===== config.mk =====
export PLATFORM = ihp-sg13g2
export DESIGN_NAME = apb_master_bridge
export DESIGN_NICKNAME = d
export VERILOG_FILES = /design/src/rtl/apb_master_bridge.sv
export SDC_FILE = /design/constraint.sdc
export NUM_CORES = 1
export LEC_CHECK = 0
export BUFFER_PORTS_ARGS = -buffer_cell sg13g2_buf_2
export CAP_MARGIN = 20
export CORE_ASPECT_RATIO = 1.1
export CORE_MARGIN = 20
export CORE_UTILIZATION = 40
export DETAILED_ROUTE_END_ITERATION = 10
export PLACE_DENSITY = 0.75
export SKIP_CTS_REPAIR_TIMING = 1
export SYNTH_ARGS = -nofsm -noshare
export SYNTH_HDL_FRONTEND = slang
export SYNTH_SLANG_ARGS = --single-unit

===== constraint.sdc =====
create_clock -name PCLK -period 1.9 [get_ports PCLK]
set_input_delay 0.095 -clock PCLK [delete_from_list [all_inputs] [get_ports PCLK]]
set_output_delay 0.095 -clock PCLK [all_outputs]
set_load 0.005 [all_outputs]

===== src/rtl/apb_master_bridge.sv =====
// APB requester: valid/ready command port in, two-phase APB transfer out, one-cycle response pulse.
// Optional wait-state timeout is enabled by defining APB_MASTER_TIMEOUT_EN.
module apb_master_bridge #(
    parameter int ADDR_WIDTH     = 32,
    parameter int DATA_WIDTH     = 32,
    parameter int TIMEOUT_CYCLES = 16
) (
    input  logic                      PCLK,
    input  logic                      PRESETn,
    input  logic                      req_valid,
    output logic                      req_ready,
    input  logic                      req_write,
    input  logic [ADDR_WIDTH-1:0]     req_addr,
    input  logic [DATA_WIDTH-1:0]     req_wdata,
    input  logic [DATA_WIDTH/8-1:0]   req_strb,
    input  logic [2:0]                req_prot,
    output logic                      rsp_valid,
    output logic [DATA_WIDTH-1:0]     rsp_rdata,
    output logic                      rsp_err,
    output logic [3:0]                PSEL,
    output logic                      PENABLE,
    output logic                      PWRITE,
    output logic [ADDR_WIDTH-1:0]     PADDR,
    output logic [DATA_WIDTH-1:0]     PWDATA,
    output logic [DATA_WIDTH/8-1:0]   PSTRB,
    output logic [2:0]                PPROT,
    input  logic                      PREADY,
    input  logic [DATA_WIDTH-1:0]     PRDATA,
    input  logic                      PSLVERR
);
    localparam int PSTRB_WIDTH = DATA_WIDTH / 8;

    localparam logic [1:0] S_IDLE   = 2'd0;
    localparam logic [1:0] S_SETUP  = 2'd1;
    localparam logic [1:0] S_ACCESS = 2'd2;

    if (TIMEOUT_CYCLES < 1 || ADDR_WIDTH < 2 || DATA_WIDTH % 8 != 0) begin : g_bad_cfg
        $error("apb_master_bridge: invalid parameter set");
    end

    logic [1:0]             r_state;
    logic                   r_ready;
    logic [3:0]             r_psel;
    logic                   r_penable;
    logic                   r_pwrite;
    logic [ADDR_WIDTH-1:0]  r_paddr;
    logic [DATA_WIDTH-1:0]  r_pwdata;
    logic [PSTRB_WIDTH-1:0] r_pstrb;
    logic [2:0]             r_pprot;
    logic                   r_rsp_valid;
    logic [DATA_WIDTH-1:0]  r_rsp_rdata;
    logic                   r_rsp_err;
    logic [3:0]             w_sel_dec;

    // Top two address bits pick one of four slaves.
    assign w_sel_dec = 4'b0001 << req_addr[ADDR_WIDTH-1 -: 2];

`ifdef APB_MASTER_TIMEOUT_EN
    localparam int CNT_W = $clog2(TIMEOUT_CYCLES + 1);
    logic [CNT_W-1:0] r_cnt;
`endif

    always_ff @(posedge PCLK or negedge PRESETn) begin
        if (!PRESETn) begin
            r_state     <= S_IDLE;
            r_ready     <= 1'b1;
            r_psel      <= '0;
            r_penable   <= 1'b0;
            r_pwrite    <= 1'b0;
            r_paddr     <= '0;
            r_pwdata    <= '0;
            r_pstrb     <= '0;
            r_pprot     <= '0;
            r_rsp_valid <= 1'b0;
            r_rsp_rdata <= '0;
            r_rsp_err   <= 1'b0;
`ifdef APB_MASTER_TIMEOUT_EN
            r_cnt       <= '0;
`endif
        end else begin
            r_rsp_valid <= 1'b0;
            case (r_state)
                S_IDLE: begin
                    if (req_valid) begin
                        r_pwrite <= req_write;
                        r_paddr  <= req_addr;
                        r_pprot  <= req_prot;
                        r_psel   <= w_sel_dec;
                        r_ready  <= 1'b0;
                        r_state  <= S_SETUP;
                        // Reads leave PWDATA at its previous value.
                        if (req_write) begin
                            r_pwdata <= req_wdata;
                            r_pstrb  <= req_strb;
                        end else begin
                            r_pstrb  <= '0;
                        end
                    end
                end
                S_SETUP: begin
                    r_penable <= 1'b1;
                    r_state   <= S_ACCESS;
`ifdef APB_MASTER_TIMEOUT_EN
                    r_cnt     <= '0;
`endif
                end
                S_ACCESS: begin
                    if (PREADY) begin
                        r_rsp_valid <= 1'b1;
                        r_rsp_err   <= PSLVERR;
                        r_rsp_rdata <= (!r_pwrite && !PSLVERR) ? PRDATA : '0;
                        r_psel      <= '0;
                        r_penable   <= 1'b0;
                        r_ready     <= 1'b1;
                        r_state     <= S_IDLE;
                    end
`ifdef APB_MASTER_TIMEOUT_EN
                    // This wait cycle would bring the count to the limit: abort.
                    else if (r_cnt == CNT_W'(TIMEOUT_CYCLES - 1)) begin
                        r_rsp_valid <= 1'b1;
                        r_rsp_err   <= 1'b1;
                        r_rsp_rdata <= '0;
                        r_psel      <= '0;
                        r_penable   <= 1'b0;
                        r_ready     <= 1'b1;
                        r_state     <= S_IDLE;
                    end else begin
                        r_cnt <= r_cnt + 1'b1;
                    end
`endif
                end
                default: begin
                    r_state   <= S_IDLE;
                    r_psel    <= '0;
                    r_penable <= 1'b0;
                    r_ready   <= 1'b1;
                end
            endcase
        end
    end

    assign req_ready = r_ready;
    assign PSEL      = r_psel;
    assign PENABLE   = r_penable;
    assign PWRITE    = r_pwrite;
    assign PADDR     = r_paddr;
    assign PWDATA    = r_pwdata;
    assign PSTRB     = r_pstrb;
    assign PPROT     = r_pprot;
    assign rsp_valid = r_rsp_valid;
    assign rsp_rdata = r_rsp_rdata;
    assign rsp_err   = r_rsp_err;

endmodule


### After elaboration in Yosys (flattened, before gate mapping)

Index checks and enable logic that the tools add are counted.

| storage, ports and cells | value |
|---|---|
| output and inout bits | 112 |
| flip-flop bits (word level) | 114 |
| input port bits | 109 |
| logic and storage cells | 44 |

| operators by class | value |
|---|---|
| bitwise logic cells | 2 |
| mux-type cells | 15 |
| reduce and logical (&&, ||, !) cells | 10 |
| eq/ne operators | 4 |
| shift-type cells | 1 |

Operators by type and width:

| kind | number |
|---|---|
| two-way mux 32 bit | 1 |
| two-way mux 4 bit | 3 |
| one-hot mux 4 bit (3 select lines) | 1 |
| AND reduction 2 bit | 4 |
| one-hot mux 1 bit (3 select lines) | 2 |
| one-hot mux 2 bit (3 select lines) | 1 |
| AND reduction 3 bit | 2 |
| two-way mux 1 bit | 5 |
| two-way mux 2 bit | 2 |
| != test 2 bit, second input constant | 2 |
| left shift 1 x 2 -> 4 bit, first input constant | 1 |
| equality test 2 x 1 -> 1 bit, second input constant | 1 |
| equality test 2 bit, second input constant | 1 |
| logical NOT 1 bit | 2 |
| logical NOT 2 bit | 1 |
| NOT 1 bit | 2 |
| logical AND 1 bit | 1 |

### Longest topological paths before layout

Gate-level depths: netlist (run 1).

| depth | value |
|---|---|
| depth after elaboration | 3 |
| gate-level depth with buffers | 6 |
| gate-level depth less buffers | 4 |

### Least setup slack after synthesis (run 1)

Ideal clock, no wire load.

| timing | value |
|---|---|
| path type | flip-flop to flip-flop |
| start | reg r_state[0] |
| end | reg r_pwdata[26] (netlist: PWDATA[26]) |
| arrival time | 0.817 ns |
| setup time | 0.122 ns |
| buffers on the path | 2 |
| data required time | 1.778 ns |
| cell stages (with the launch flop) | 6 |
| period minus slack after synthesis | 0.939 ns |
| path slack | 0.961 ns |
| path through | dfrbpq_1 nor2_2 and3_1 buf_8 buf_8 mux2_1 |

| on the way | value |
|---|---|
| word-level cells in the longest chain between the ends | 2 |

Ends and longest elaborated chain:

| what | line | text |
|---|---|---|
| start: declaration | 41 | `logic [1:0] r_state;` |
| start signal: assignment | 65 | `r_state <= S_IDLE;` |
| start signal: assignment | 90 | `r_state <= S_SETUP;` |
| start signal: assignment | 102 | `r_state <= S_ACCESS;` |
| logical NOT 2 bit | 82 | `case (r_state)` |
| AND reduction 3 bit (no line) | -- |  |
| end signal: assignment | 93 | `r_pwdata <= req_wdata;` |
| end: declaration | 47 | `logic [DATA_WIDTH-1:0] r_pwdata;` |

Every way passes these cells.
A chain may end at the register's enable or synchronous reset.

### Worst setup path in the final report (run 1)

| timing | value |
|---|---|
| start | reg r_state[0] |
| end | reg r_pwdata[10] (netlist: PWDATA[10]) |

Same word-level chain as after synthesis.

==> results by stage, run 1 <==
Outcome:
- The run finished, with violations left.
- The checks that failed: fanout limit.

Finish:
- The diode insertion count for antenna repair is 0.
- Once layout is done, the placed cells without fillers occupy 13,600 µm².
- After the flow finishes, the layout carries non-filler instances totaling around 750.
- From synthesis to final layout, the design area changed by 64.4%.
- The net count of the finished layout is 850.
- The proportion of layout cells with a drive suffix above 1 is between 30% and 40%.
- The most frequent standard cell in the layout excluding fill and tap cells is sg13g2_buf_2.
- In the layout the commonest cells are sg13g2_buf_2, sg13g2_dfrbpq_1, sg13g2_dlygate4sd3_1, sg13g2_mux2_1, sg13g2_nand2_1.

Global route:
- The initial antenna violation count came to 0.
- Entering global routing, the biggest net connects 17 pins.
- The Metal4 track demand over resource in global routing is 0%.
- The overall overflow remaining after global route is 0.
- Global routing used 7.76% of the available tracks.
- Global routing consumed, on the Metal2 layer, between 10% and 20% of the routing resources.
- For this run, global-route usage on Metal3 was measured as 13.0%.
- The layer carrying the most global-route usage is Metal2.
- The first global-routing pass estimated 28.3 mm of wire.
- The via count of the first global-routing pass is ~3,700.

Floorplanning:
- The standard cell core area is just over 20,000 µm².
- The die height is between 150 and 200 µm.
- The floorplan step set the die width to 177 µm.
- The die footprint is between 30,000 and 40,000 µm².
- The site row count is 39.
- The initial utilization of the core area, before any placement, comes to between 40 and 50%.
- The flow inserted 0 tap cells.
- The number of ports placed on the die boundary is 221.

Clocking:
- The clock tree from TritonCTS is built.
- The clock root buffer is sg13g2_buf_8.
- After clock tree synthesis, the clock-pin slew on the worst setup and hold paths is about 0.020 ns.
- The depth of the CTS H-tree is 5.
- The TritonCTS buffer count is 49.
- The clock reaches the later pin of the worst-skew pair after 0.36 ns.
- The deepest clock path buffer count is 3.
- For this design, the sink count on the clock tree is around 110.

Timing:
- In the finished design, the share of the clock period the worst path needs comes to 66.3%.
- Headroom to the max-slew limit came out at 86.6%.
- Across the routed clock network, the largest skew measured is 0.00755 ns.
- In the post-route analysis, the smallest setup slack over all paths is between 0.6 and 0.7 ns.
- The number of pins with negative max-slew slack in the final report is 0.
- The number of setup violations in the final report is 0.
- The worst hold slack after final layout is slightly above 0.008 ns.
- The worst path in the final design needs a cycle of 1.26 ns, including I/O delays and setup.
- The maximum operating frequency is 0.794 GHz.
- Setup repair after global routing left no endpoint under its margin.
- The max-fanout violation count came to 1.
- The slew at the pin closest to its max-slew limit is 0.336 ns.
- The setup TNS after final layout is 0 ns.
- The final number of hold-violating endpoints is 0.

Drt:
- The detailed router placed between 4,000 and 5,000 vias in this run.
- The post-route antenna net violation count is 0.
- The remaining design rule violation count is 0.
- Using the TritonRoute via totals, the vias-per-cell ratio works out to roughly 5.4.
- After detailed routing, the average wire length per cell comes to approximately 32 µm.
- After detailed routing, the total wire length is 23.8 mm.
- Before antenna repair, the detailed router went through 4 iterations.
- The detailed router finished its first iteration with 218 violations.

Power and ir drop:
- The internal power component is 8.74 mW.
- The net switching share of the total power is 21.7%.
- The power density of the placed cells is 820 nW/µm².
- The leakage power summed over all cells is about 570 nW.
- The part of the total power dissipated in combinational logic is a little over a fifth.
- Sequential cells account for 47.3% of the total power.
- The clock network fraction of total power is 31.3%.
- The peak supply drop is 0.0171 V.
- The net load switching power is ~2.4 mW.

Setup path:
- The delay contributed by the slowest stage of the critical path is 0.27 ns.
- The critical path runs through a total of 4 cells.
- The number of buffer and inverter instances along the worst setup path is 1.
- The reg-to-reg startpoint is r_state[0].
- Counting cells, the worst reg-to-reg path comes to 4.
- Tracing the worst setup path back leads to its startpoint at r_state[0].
- The slowest stage of the critical path is the sg13g2_and3_1 cell.
- Data on the critical path is required at its endpoint by 2.13 ns.
- Traced cell by cell, the critical path runs through nor2_2 > and3_1 > buf_1 > mux2_1.
- The kind of end point of the critical path is a register.
- The reg-to-reg endpoint is PWDATA[10].
- In this run the worst path has a maximum fanout of 8.
- STA puts the critical path data arrival time at 1.49 ns.
- For flop-to-flop paths, the worst setup slack is ~0.64 ns.
- The cell family contributing the most delay on the critical path is simple AND/OR/NAND/NOR gates.
- The startpoint type of the worst setup path is a register.
- The worst setup path endpoint is PWDATA[10].
- The kind of critical path is reg2reg.

Synth:
- The number of synthesized register bits is 114.
- For this run, the number of Yosys warnings is 1.
- The cell type with the highest aggregate area in the netlist is sg13g2_dfrbpq_1.
- After synthesis, the cell types taking the most area are sg13g2_dfrbpq_1, sg13g2_mux2_1, sg13g2_nand2_1.
- The number of different library cells in the post-synthesis netlist is 20.
- The number of nets produced by synthesis is 446.
- The cell count after synthesis is approximately 340.
- The sequential share of the synthesized area is 67.5%.
- The summed instance area of the synthesized netlist is 8270 µm².
- Summed over its instances, the top area cell type makes up 67.5% of the synthesized netlist area.
- The average footprint of a synthesized cell is 24.6 µm².

Placed design:
- The pre-CTS setup slack is around 0.66 ns.
- Once placement finished, the instance area stood at between 10,000 and 15,000 µm².
- In this run the tool buffered the top-level ports with 220 buffer cells.
- The final weighted congestion in routability-driven placement is 0.633.
- The cell count after placement is a little under 600.
- The HPWL after detailed placement is 15.8 mm.

Run:
- Max-cap violations in this run came to 0.

Hold path:
- The class of the worst hold path is in2reg.
- The hold path startpoint is req_valid.
==> tightest hold or removal path: stages <==
cell and delay [ns]:
sg13g2_buf_2 0.09, sg13g2_nand2_2 0.09, sg13g2_o21ai_1 0.05
==> layer usage <==
layer / part of all wire, % / wire (µm)
Metal2: 55 / 13000
Metal3: 42 / 10100
Metal4: 2.8 / 672
Metal5: 0 / 0
==> per-stage QoR <==
step,total power [mW],utilization (%)
finish,11.2,67.5
global route,11.6,67.5
CTS,11.0,59.0
detailed placement,7.49,51.1
global placement,7.41,51.1
floorplan,6.23,-
==> area by class of cell <==
type / instances / area, µm²
Clock buffer: 49 / 1500
Clock inverter: 14 / 76.2
Fill cell: 809 / 6560
Inverter: 11 / 65.3
Multi-Input combinational cell: 194 / 2330
Sequential cell: 114 / 5580
Timing Repair Buffer: 371 / 4050
==> power groups by stage <==
stage          logic [mW]  registers, mW  clock network (mW)
2_1_floorplan        1.02           5.21                   0
3_3_place_gp         2.16           5.24                   0
3_5_place_dp         2.21           5.28                   0
4_1_cts              2.22           5.26                3.52
5_1_grt              2.58           5.37                3.66
6_report             2.38           5.28                3.49
==> sequential cells by signal, indices dropped and copies added, names as in the netlist <==
register   flops
PENABLE        1
rsp_valid      1
PPROT          3
req_ready      1
r_state        2
rsp_rdata     32
PSTRB          4
PADDR         32
PWDATA        32
rsp_err        1
PWRITE         1
PSEL           4
==> logic make-up (layout without fill, tap and decap cells) <==
| family | after synthesis | in the layout | synth area share, % |
|---|---|---|---|
| compound gates | 46 | 46 | 5.26 |
| buf+inv | 29 | 445 | 4.39 |
| flops | 114 | 114 | 67.5 |
| mux | 72 | 72 | 15.8 |
| simple gates | 76 | 76 | 7.06 |
==> worst min path at each step <==
stage                    end  depth (start not counted)
5_1_grt             PSTRB[0]                          3
4_1_cts        rsp_rdata[28]                          3
3_3_place_gp   rsp_rdata[24]                          3
3_5_place_dp      r_state[1]                          2
6_report           req_ready                          3
2_1_floorplan     r_state[1]                          1
==> synthesized netlist by cell type <==
library cell,instances
sg13g2_buf_8,5
sg13g2_dfrbpq_1,114
sg13g2_nor2_1,1
sg13g2_buf_16,2
sg13g2_nand2_2,1
sg13g2_nor2_2,1
sg13g2_and3_1,1
sg13g2_nand2b_1,2
sg13g2_mux2_1,72
sg13g2_inv_4,1
sg13g2_or2_2,1
sg13g2_buf_1,6
sg13g2_nor3_1,4
sg13g2_nand2_1,64
sg13g2_buf_2,5
sg13g2_nand3b_1,1
sg13g2_inv_1,10
sg13g2_o21ai_1,37
sg13g2_a21o_1,5
sg13g2_a21oi_1,4
No activity file was read; power rests on OpenSTA's default activity.
==> inputs of run 2 (changes only) <==
==> constraint.sdc (replaced) <==
create_clock -name PCLK -period 1.3 [get_ports PCLK]
set_input_delay 0.065 -clock PCLK [delete_from_list [all_inputs] [get_ports PCLK]]
set_output_delay 0.065 -clock PCLK [all_outputs]
set_load 0.005 [all_outputs]
==> run 2 against run 1 <==
Net effect: the flow still finishes with violations (fanout limit); wire length increased by 2.8%; critical path depth increased by 1; register-to-register slack got worse by 0.57 ns; maximum frequency increased by 2.2%; worst hold slack improved by 0.054 ns; clock skew about the same; combinational power increased by 49%; sequential cell count unchanged; clock-buffer cell count unchanged; power increased by 47%; via count increased by 2.7%.
==> results by stage, run 2 (synthesis results as in run 1) <==
Outcome:
- Outcome: finished with violations (unchanged).
- Failing checks: fanout limit (unchanged).

Drt:
- The routed length on Metal3 came to 10.2 mm (was 10.1 mm).
- The via count of the routed design is 4,160 (was 4,050).
- The remaining design rule violation count is 0 (unchanged).
- The post-route antenna net violation count was 0 (unchanged).
- The number of detailed-routing iterations run before antenna repair is 5 (was 4).
- The length of routed wiring on Metal2 was 13.4 mm (was 13.0 mm).
- The final wirelength is 24.5 mm (was 23.8 mm).
- The post-detailed-route wirelength per cell came to 32.2 µm (was 31.6 µm).
- The first-iteration detailed-routing DRC count came to 223 (was 218).
- The detail-routed via count per cell is 5.47 (was 5.38).
- The routed length on Metal4 is 917 µm (was 672 µm).

Power and ir drop:
- The net load switching power is 3.57 mW (was 2.42 mW).
- The sequential share of power came to 47.1% (was 47.3%).
- The part of the total power dissipated in combinational logic is 21.6% (was 21.3%).
- The internal power component came to 12.8 mW (was 8.74 mW).
- The clock network fraction of total power is 31.3% (about the same).
- The leakage power summed over all cells is 565 nW (was 571 nW).
- The peak supply drop came to 0.0203 V (was 0.0171 V).
- The total power draw is 16.4 mW (was 11.2 mW).
- The net switching share of the total power is 21.8% (was 21.7%).
- The power density of the placed cells was 1190 nW/µm² (was 820 nW/µm²).

Floorplanning:
- The site row count is 39 (unchanged).
- The number of ports placed on the die boundary is 221 (unchanged).
- The die footprint came to 33,800 µm² (unchanged).
- The number of tapcells is 0 (unchanged).
- The standard cell core area was 20,200 µm² (unchanged).
- The initial core utilization was 41.0% (unchanged).
- The die height is 191 µm (unchanged).
- The horizontal die dimension came to 177 µm (unchanged).

Setup path:
- The cell with the biggest individual delay on the critical path was sg13g2_and3_2 (was sg13g2_and3_1).
- The startpoint type of the worst setup path is a register (unchanged).
- The reg-to-reg startpoint is r_state[0] (unchanged).
- The kind of end point of the critical path is a register (unchanged).
- The kind of critical path is reg2reg (unchanged).
- The maximum fanout along the worst path is 8 (unchanged).
- The worst setup path endpoint is PWDATA[13] (was PWDATA[10]).
- The critical path startpoint is r_state[0] (unchanged).
- The cell count of the worst reg-to-reg path is 5 (was 4).
- The data arrival time of the critical path came to 1.47 ns (was 1.49 ns).
- The delay contributed by the slowest stage of the critical path is 0.24 ns (was 0.27 ns).
- The register-to-register setup slack is 0.07 ns (was 0.64 ns).
- The data required time at the worst endpoint is 1.53 ns (was 2.13 ns).
- The reg-to-reg endpoint is PWDATA[13] (was PWDATA[10]).
- The critical path's most frequent cell is sg13g2_buf_2.
- Critical Path, Cell by Cell: nor2_2 > and3_2 > buf_2 > buf_2 > mux2_1 (was nor2_2 > and3_1 > buf_1 > mux2_1).

Clocking:
- The total number of clock tree sinks is 114 (unchanged).
- The TritonCTS buffer count was 49 (unchanged).
- The clock input transition at the sequential cells of the worst setup and hold paths was 0.02 ns (about the same).
- The insertion delay to the later sink of the worst-skew pair is 0.36 ns (about the same).
- The depth of the CTS H-tree is 5 (unchanged).
- The deepest clock path buffer count is 3 (unchanged).
- The clock tree from TritonCTS is built (unchanged).
- The clock root buffer is sg13g2_buf_8 (unchanged).

Placed design:
- The number of buffer cells added on primary ports is 220 (unchanged).
- The cell count after placement came to 591 (was 585).
- The HPWL after detailed placement was 15.9 mm (was 15.8 mm).
- The final weighted congestion in routability-driven placement is 0.631 (was 0.633).

Finish:
- The non-filler instance count after layout is 760 (was 753).
- The proportion of layout cells with a drive suffix above 1 is 37.4% (was 36.5%).
- The net total in the final layout is 857 (was 850).
- The synthesis-to-layout area growth is 65.6% (was 64.4%).
- The diode insertion count for antenna repair came to 0 (unchanged).
- Leading cell types in the layout, fill and taps excluded: sg13g2_buf_2, sg13g2_dfrbpq_1, sg13g2_dlygate4sd3_1, sg13g2_mux2_1, sg13g2_nand2_1 (unchanged).
- The most frequent standard cell in the layout excluding fill and tap cells is sg13g2_buf_2 (unchanged).

Timing:
- The worst-case headroom to the max-slew limit is 86.8% (was 86.6%).
- The maximum operating frequency is 0.812 GHz (was 0.794 GHz).
- The slew at the pin closest to its max-slew limit came to 0.331 ns (was 0.336 ns).
- Unrepaired setup endpoints after global routing: no (unchanged).
- The clock period minus worst slack came to 1.23 ns (was 1.26 ns).
- The max-fanout violation count came to 1 (unchanged).
- The setup skew after layout was 0.00739 ns (was 0.00755 ns).
- The share of the clock period used by the worst path came to 94.8% (was 66.3%).
- The number of pins with negative max-slew slack in the final report came to 0 (unchanged).
- The final number of hold-violating endpoints is 0 (unchanged).
- The number of setup violations in the final report is 0 (unchanged).

Global route:
- The largest net degree at the start of global routing is 17 (unchanged).
- The initial antenna violation count is 0 (unchanged).
- The global router's overall resource usage came to 7.82% (was 7.76%).
- The via count of the first global-routing pass was 3,970 (was 3,740).
- The overall overflow remaining after global route is 0 (unchanged).
- The wire length of the first global-routing pass is 29.0 mm (was 28.3 mm).

Run:
- The max-cap check violation count was 0 (unchanged).

Hold path:
- The class of the worst hold path is in2reg (unchanged).
- The hold path startpoint is req_write (was req_valid).
-- run 2: area by class of cell --
class                   instances  area [µm²]
flip-flops and latches        114        5580
inverters                      11        65.3
clock buffers                  49        1500
clock inverters                14        76.2
multi-input cells             194        2330
fillers                       811        6460
repair buffers                378        4150
-- run 2: critical path, delay by kind of cell, from the launching register on --
family / cells / cell delay, ns
DFF: 1 / 0.22
and+or+nand+nor: 2 / 0.39
muxes: 1 / 0.20
buffers and inverters: 2 / 0.30
-- run 2: worst min path at each step --
stage               cells after the start  slack (ns)             to
finish                                  3        0.06     PWDATA[21]
detailed placement                      3        0.24  rsp_rdata[26]
global route                            3        0.05     PWDATA[21]
global placement                        3        0.24  rsp_rdata[24]
CTS                                     3       -0.14  rsp_rdata[26]
floorplan                               1        0.15     r_state[1]
-- run 2: metrics by stage --
| stage | area, µm² | setup TNS (ns) | util, % | hold slack, ns | worst slack [ns] |
|---|---|---|---|---|---|
| 5_1_grt | 13700 | 0 | 68.0 | 0.0546 | 0.00759 |
| 6_report | 13700 | 0 | 68.0 | 0.0619 | 0.0681 |
| 4_1_cts | 12000 | -0.0907 | 59.4 | -0.143 | -0.0232 |
| 2_1_floorplan | 8270 | 0 | - | 0.146 | 0.361 |
| 3_5_place_dp | 10400 | -0.0122 | 51.5 | 0.238 | -0.00649 |
| 3_3_place_gp | 10400 | 0 | 51.5 | 0.237 | 0.196 |
-- run 2: layer usage --
layer | vias to the layer above | track usage [%] | share of wire [%]
Metal5 | - | 0 | 0
Metal4 | 0 | 0 | 3.7
Metal3 | 118 | 13.4 | 42
Metal2 | 1966 | 18.4 | 55
Metal1 | 2076 | - | -
-- run 2: power groups by stage --
stage / Clock, mW / Sequential, mW / Combinational [mW]
finish: 5.12 / 7.71 / 3.54
global route: 5.33 / 7.84 / 3.85
CTS: 5.13 / 7.69 / 3.28
detailed placement: 0 / 7.71 / 3.27
global placement: 0 / 7.66 / 3.18
floorplan: 0 / 7.61 / 1.49
==> inputs of run 3 (changes only) <==
--- a/config.mk
+++ b/config.mk
@@ -12,6 +12,7 @@
 export CORE_UTILIZATION = 40
 export DETAILED_ROUTE_END_ITERATION = 10
 export PLACE_DENSITY = 0.75
+export SETUP_SLACK_MARGIN = 0.4
 export SKIP_CTS_REPAIR_TIMING = 1
 export SYNTH_ARGS = -nofsm -noshare
 export SYNTH_HDL_FRONTEND = slang
==> run 3 against run 2 <==
Net effect: the run still ends with fanout limit unresolved; sequential power is essentially flat; critical path depth is the same; combinational power grew 13%; clock skew shrank 0.00088 ns; clock power is essentially flat; die area is the same; cell count grew 3.3%; wire length grew 1.6%; setup slack gained 0.24 ns; core utilization grew 2.9 points; critical path type unchanged; highest routed layer is now Metal5.
==> results by stage, run 3 (synthesis results as in run 1) <==
Outcome:
- Outcome: finished with violations (unchanged).
- Failing checks: fanout limit (unchanged).

Placed design:
- The cell area reported after detailed placement is 10,400 µm² (about the same).
- The number of buffer cells added on primary ports is 220 (unchanged).
- The pre-CTS setup slack is 0.142 ns (was -0.00649 ns).
- The final weighted congestion in routability-driven placement is 0.612 (was 0.631).
- The HPWL after detailed placement was 15.8 mm (was 15.9 mm).

Finish:
- The final standard cell area without fillers is 14,300 µm² (was 13,700 µm²).
- The net total in the final layout is 881 (was 857).
- The synthesis-to-layout area growth came to 72.7% (was 65.6%).
- The most frequent standard cell in the layout excluding fill and tap cells was sg13g2_buf_2 (unchanged).
- Leading cell types in the layout, fill and taps excluded: sg13g2_buf_2, sg13g2_dfrbpq_1, sg13g2_dlygate4sd3_1, sg13g2_mux2_1, sg13g2_nand2_1 (unchanged).
- The layout filler cell count is 787 (was 811).
- The proportion of layout cells with a drive suffix above 1 was 39.4% (was 37.4%).
- The diode insertion count for antenna repair came to 0 (unchanged).

Drt:
- The via count of the routed design is 4,186 (was 4,160).
- The length of routed wiring on Metal2 is 14.4 mm (was 13.4 mm).
- The routed length on Metal4 came to 456 µm (was 917 µm).
- The number of detailed-routing iterations run before antenna repair was 4 (was 5).
- The routed length on Metal3 is 9.91 mm (was 10.2 mm).
- The detail-routed via count per cell was 5.33 (was 5.47).
- The uppermost layer routed was Metal5 (was Metal4).
- The post-detailed-route wirelength per cell was 31.7 µm (was 32.2 µm).
- The first-iteration detailed-routing DRC count is 191 (was 223).
- The post-route antenna net violation count is 0 (unchanged).
- The remaining design rule violation count is 0 (unchanged).
- The final wirelength is 24.9 mm (was 24.5 mm).

Floorplanning:
- The standard cell core area is 20,200 µm² (unchanged).
- The number of tapcells is 0 (unchanged).
- The die height was 191 µm (unchanged).
- The initial core utilization is 41.0% (unchanged).
- The horizontal die dimension is 177 µm (unchanged).
- The site row count is 39 (unchanged).
- The die footprint is 33,800 µm² (unchanged).
- The number of ports placed on the die boundary is 221 (unchanged).

Setup path:
- The largest delay contributor family on the critical path was simple AND/OR/NAND/NOR gates (unchanged).
- The number of buffer and inverter instances along the worst setup path is 2 (unchanged).
- The startpoint type of the worst setup path was a register (unchanged).
- The register-to-register setup slack came to 0.31 ns (was 0.07 ns).
- The reg-to-reg startpoint is r_state[1] (was r_state[0]).
- The critical path's most frequent cell is sg13g2_buf_8 (was sg13g2_buf_2).
- The reg-to-reg endpoint is PWDATA[22] (was PWDATA[13]).
- The maximum fanout along the worst path is 8 (unchanged).
- The kind of critical path was reg2reg (unchanged).
- Critical Path, Cell by Cell: nor2_2 > and3_2 > buf_8 > buf_8 > mux2_1 (was nor2_2 > and3_2 > buf_2 > buf_2 > mux2_1).
- The cell with the biggest individual delay on the critical path is sg13g2_dfrbpq_2 (was sg13g2_and3_2).
- The data required time at the worst endpoint is 1.53 ns (about the same).
- The kind of end point of the critical path is a register (unchanged).
- The cell count of the worst reg-to-reg path is 5 (unchanged).
- The data arrival time of the critical path is 1.23 ns (was 1.47 ns).
- The delay contributed by the slowest stage of the critical path is 0.20 ns (was 0.24 ns).

Timing:
- The share of the clock period used by the worst path is 76.5% (was 94.8%).
- The slew at the pin closest to its max-slew limit is 0.233 ns (was 0.331 ns).
- The worst hold slack after final layout is 0.0875 ns (was 0.0619 ns).
- The max-fanout violation count is 1 (unchanged).
- The worst-case headroom to the max-slew limit came to 90.7% (was 86.8%).
- The final number of hold-violating endpoints was 0 (unchanged).
- The post-route worst setup slack was 0.305 ns (was 0.0681 ns).
- The number of pins with negative max-slew slack in the final report is 0 (unchanged).
- The setup skew after layout was 0.00651 ns (was 0.00739 ns).
- The number of setup violations in the final report came to 0 (unchanged).
- The setup TNS after final layout was 0 ns (unchanged).
- The clock period minus worst slack was 0.995 ns (was 1.23 ns).
- The maximum operating frequency came to 1.01 GHz (was 0.812 GHz).
- Unrepaired setup endpoints after global routing: yes (was no).

Hold path:
- The worst hold path endpoint is PWRITE (was PWDATA[21]).
- The hold path startpoint is req_write (unchanged).
- The class of the worst hold path was in2reg (unchanged).
- The cell depth of the worst min-delay path is 4 (was 3).

Global route:
- The wire length of the first global-routing pass is 28.9 mm (was 29.0 mm).
- The initial antenna violation count is 0 (unchanged).
- The global router's overall resource usage is 7.80% (was 7.82%).
- The via count of the first global-routing pass came to 3,838 (was 3,970).
- The largest net degree at the start of global routing is 17 (unchanged).
- The overall overflow remaining after global route came to 0 (unchanged).

Clocking:
- The depth of the CTS H-tree came to 5 (unchanged).
- The TritonCTS buffer count came to 49 (unchanged).
- The clock tree from TritonCTS is built (unchanged).
- The insertion delay to the later sink of the worst-skew pair is 0.36 ns (about the same).
- The clock root buffer is sg13g2_buf_8 (unchanged).
- The deepest clock path buffer count is 3 (unchanged).
- The clock input transition at the sequential cells of the worst setup and hold paths is 0.02 ns (about the same).
- The total number of clock tree sinks came to 114 (unchanged).

Run:
- The max-cap check violation count came to 0 (unchanged).

Power and ir drop:
- The peak supply drop is 0.0181 V (was 0.0203 V).
- The leakage power summed over all cells is 542 nW (was 565 nW).
- The internal power component is 13.2 mW (was 12.8 mW).
- The part of the total power dissipated in combinational logic came to 23.7% (was 21.6%).
- The net switching share of the total power came to 21.7% (was 21.8%).
- The clock network fraction of total power was 30.4% (was 31.3%).
- The sequential share of power came to 45.9% (was 47.1%).
- The power density of the placed cells came to 1180 nW/µm² (was 1190 nW/µm²).
- The net load switching power is 3.66 mW (was 3.57 mW).
==> run 3: changes by cell type in the layout (fill, tap and decap cells not counted), sizes merged <==
cell	delta
dlygate4sd3	+1
buf	+24
==> run 3: cell type report <==
class	count	area, µm²	area share (%)
inverters	11	72.6	0.508
multi-input cells	194	2330	16.3
flip-flops and latches	114	5590	39.1
clock inverters	14	76.2	0.533
clock buffers	50	1510	10.6
repair buffers	402	4710	33.0
==> run 3: per-stage QoR <==
stage | std cells | power, mW | utilization [%]
floorplan | 337 | 9.12 | -
global placement | 588 | 10.9 | 51.8
detailed placement | 588 | 11.0 | 51.8
CTS | 652 | 16.2 | 59.7
global route | 785 | 17.5 | 70.9
finish | 785 | 16.8 | 70.9
==> run 3: power by group through the flow <==
stage	registers, mW	logic [mW]	clock network (mW)
after floorplan	7.61	1.50	0
after global placement	7.69	3.21	0
after detailed placement	7.71	3.30	0
after CTS	7.71	3.30	5.14
after global routing	7.85	4.30	5.34
final	7.73	3.99	5.11
==> run 3: worst max-delay path by stage <==
stage / startpoint / to / slack, ns / cells past startpoint
3_3_place_gp: r_state[1] / PWDATA[5] / 0.20 / 5
6_report: r_state[1] / PWDATA[22] / 0.31 / 5
4_1_cts: r_state[1] / PWDATA[5] / 0.14 / 5
3_5_place_dp: r_state[1] / PWDATA[5] / 0.14 / 5
5_1_grt: r_state[1] / PWDATA[22] / 0.26 / 5
2_1_floorplan: r_state[1] / PSEL[0] / 0.39 / 3
==> run 3: tightest hold or removal path, cell delays in order <==
cell,delay [ns]
sg13g2_buf_2,0.06
sg13g2_and3_2,0.10
sg13g2_buf_1,0.10
sg13g2_a21o_1,0.08
==> run 3: layer usage <==
metal | GRT usage [%] | vias to the layer above
Metal1 | - | 2131
Metal2 | 18.8 | 1985
Metal3 | 13.0 | 68
Metal5 | 0 | -
Metal4 | 0 | 2
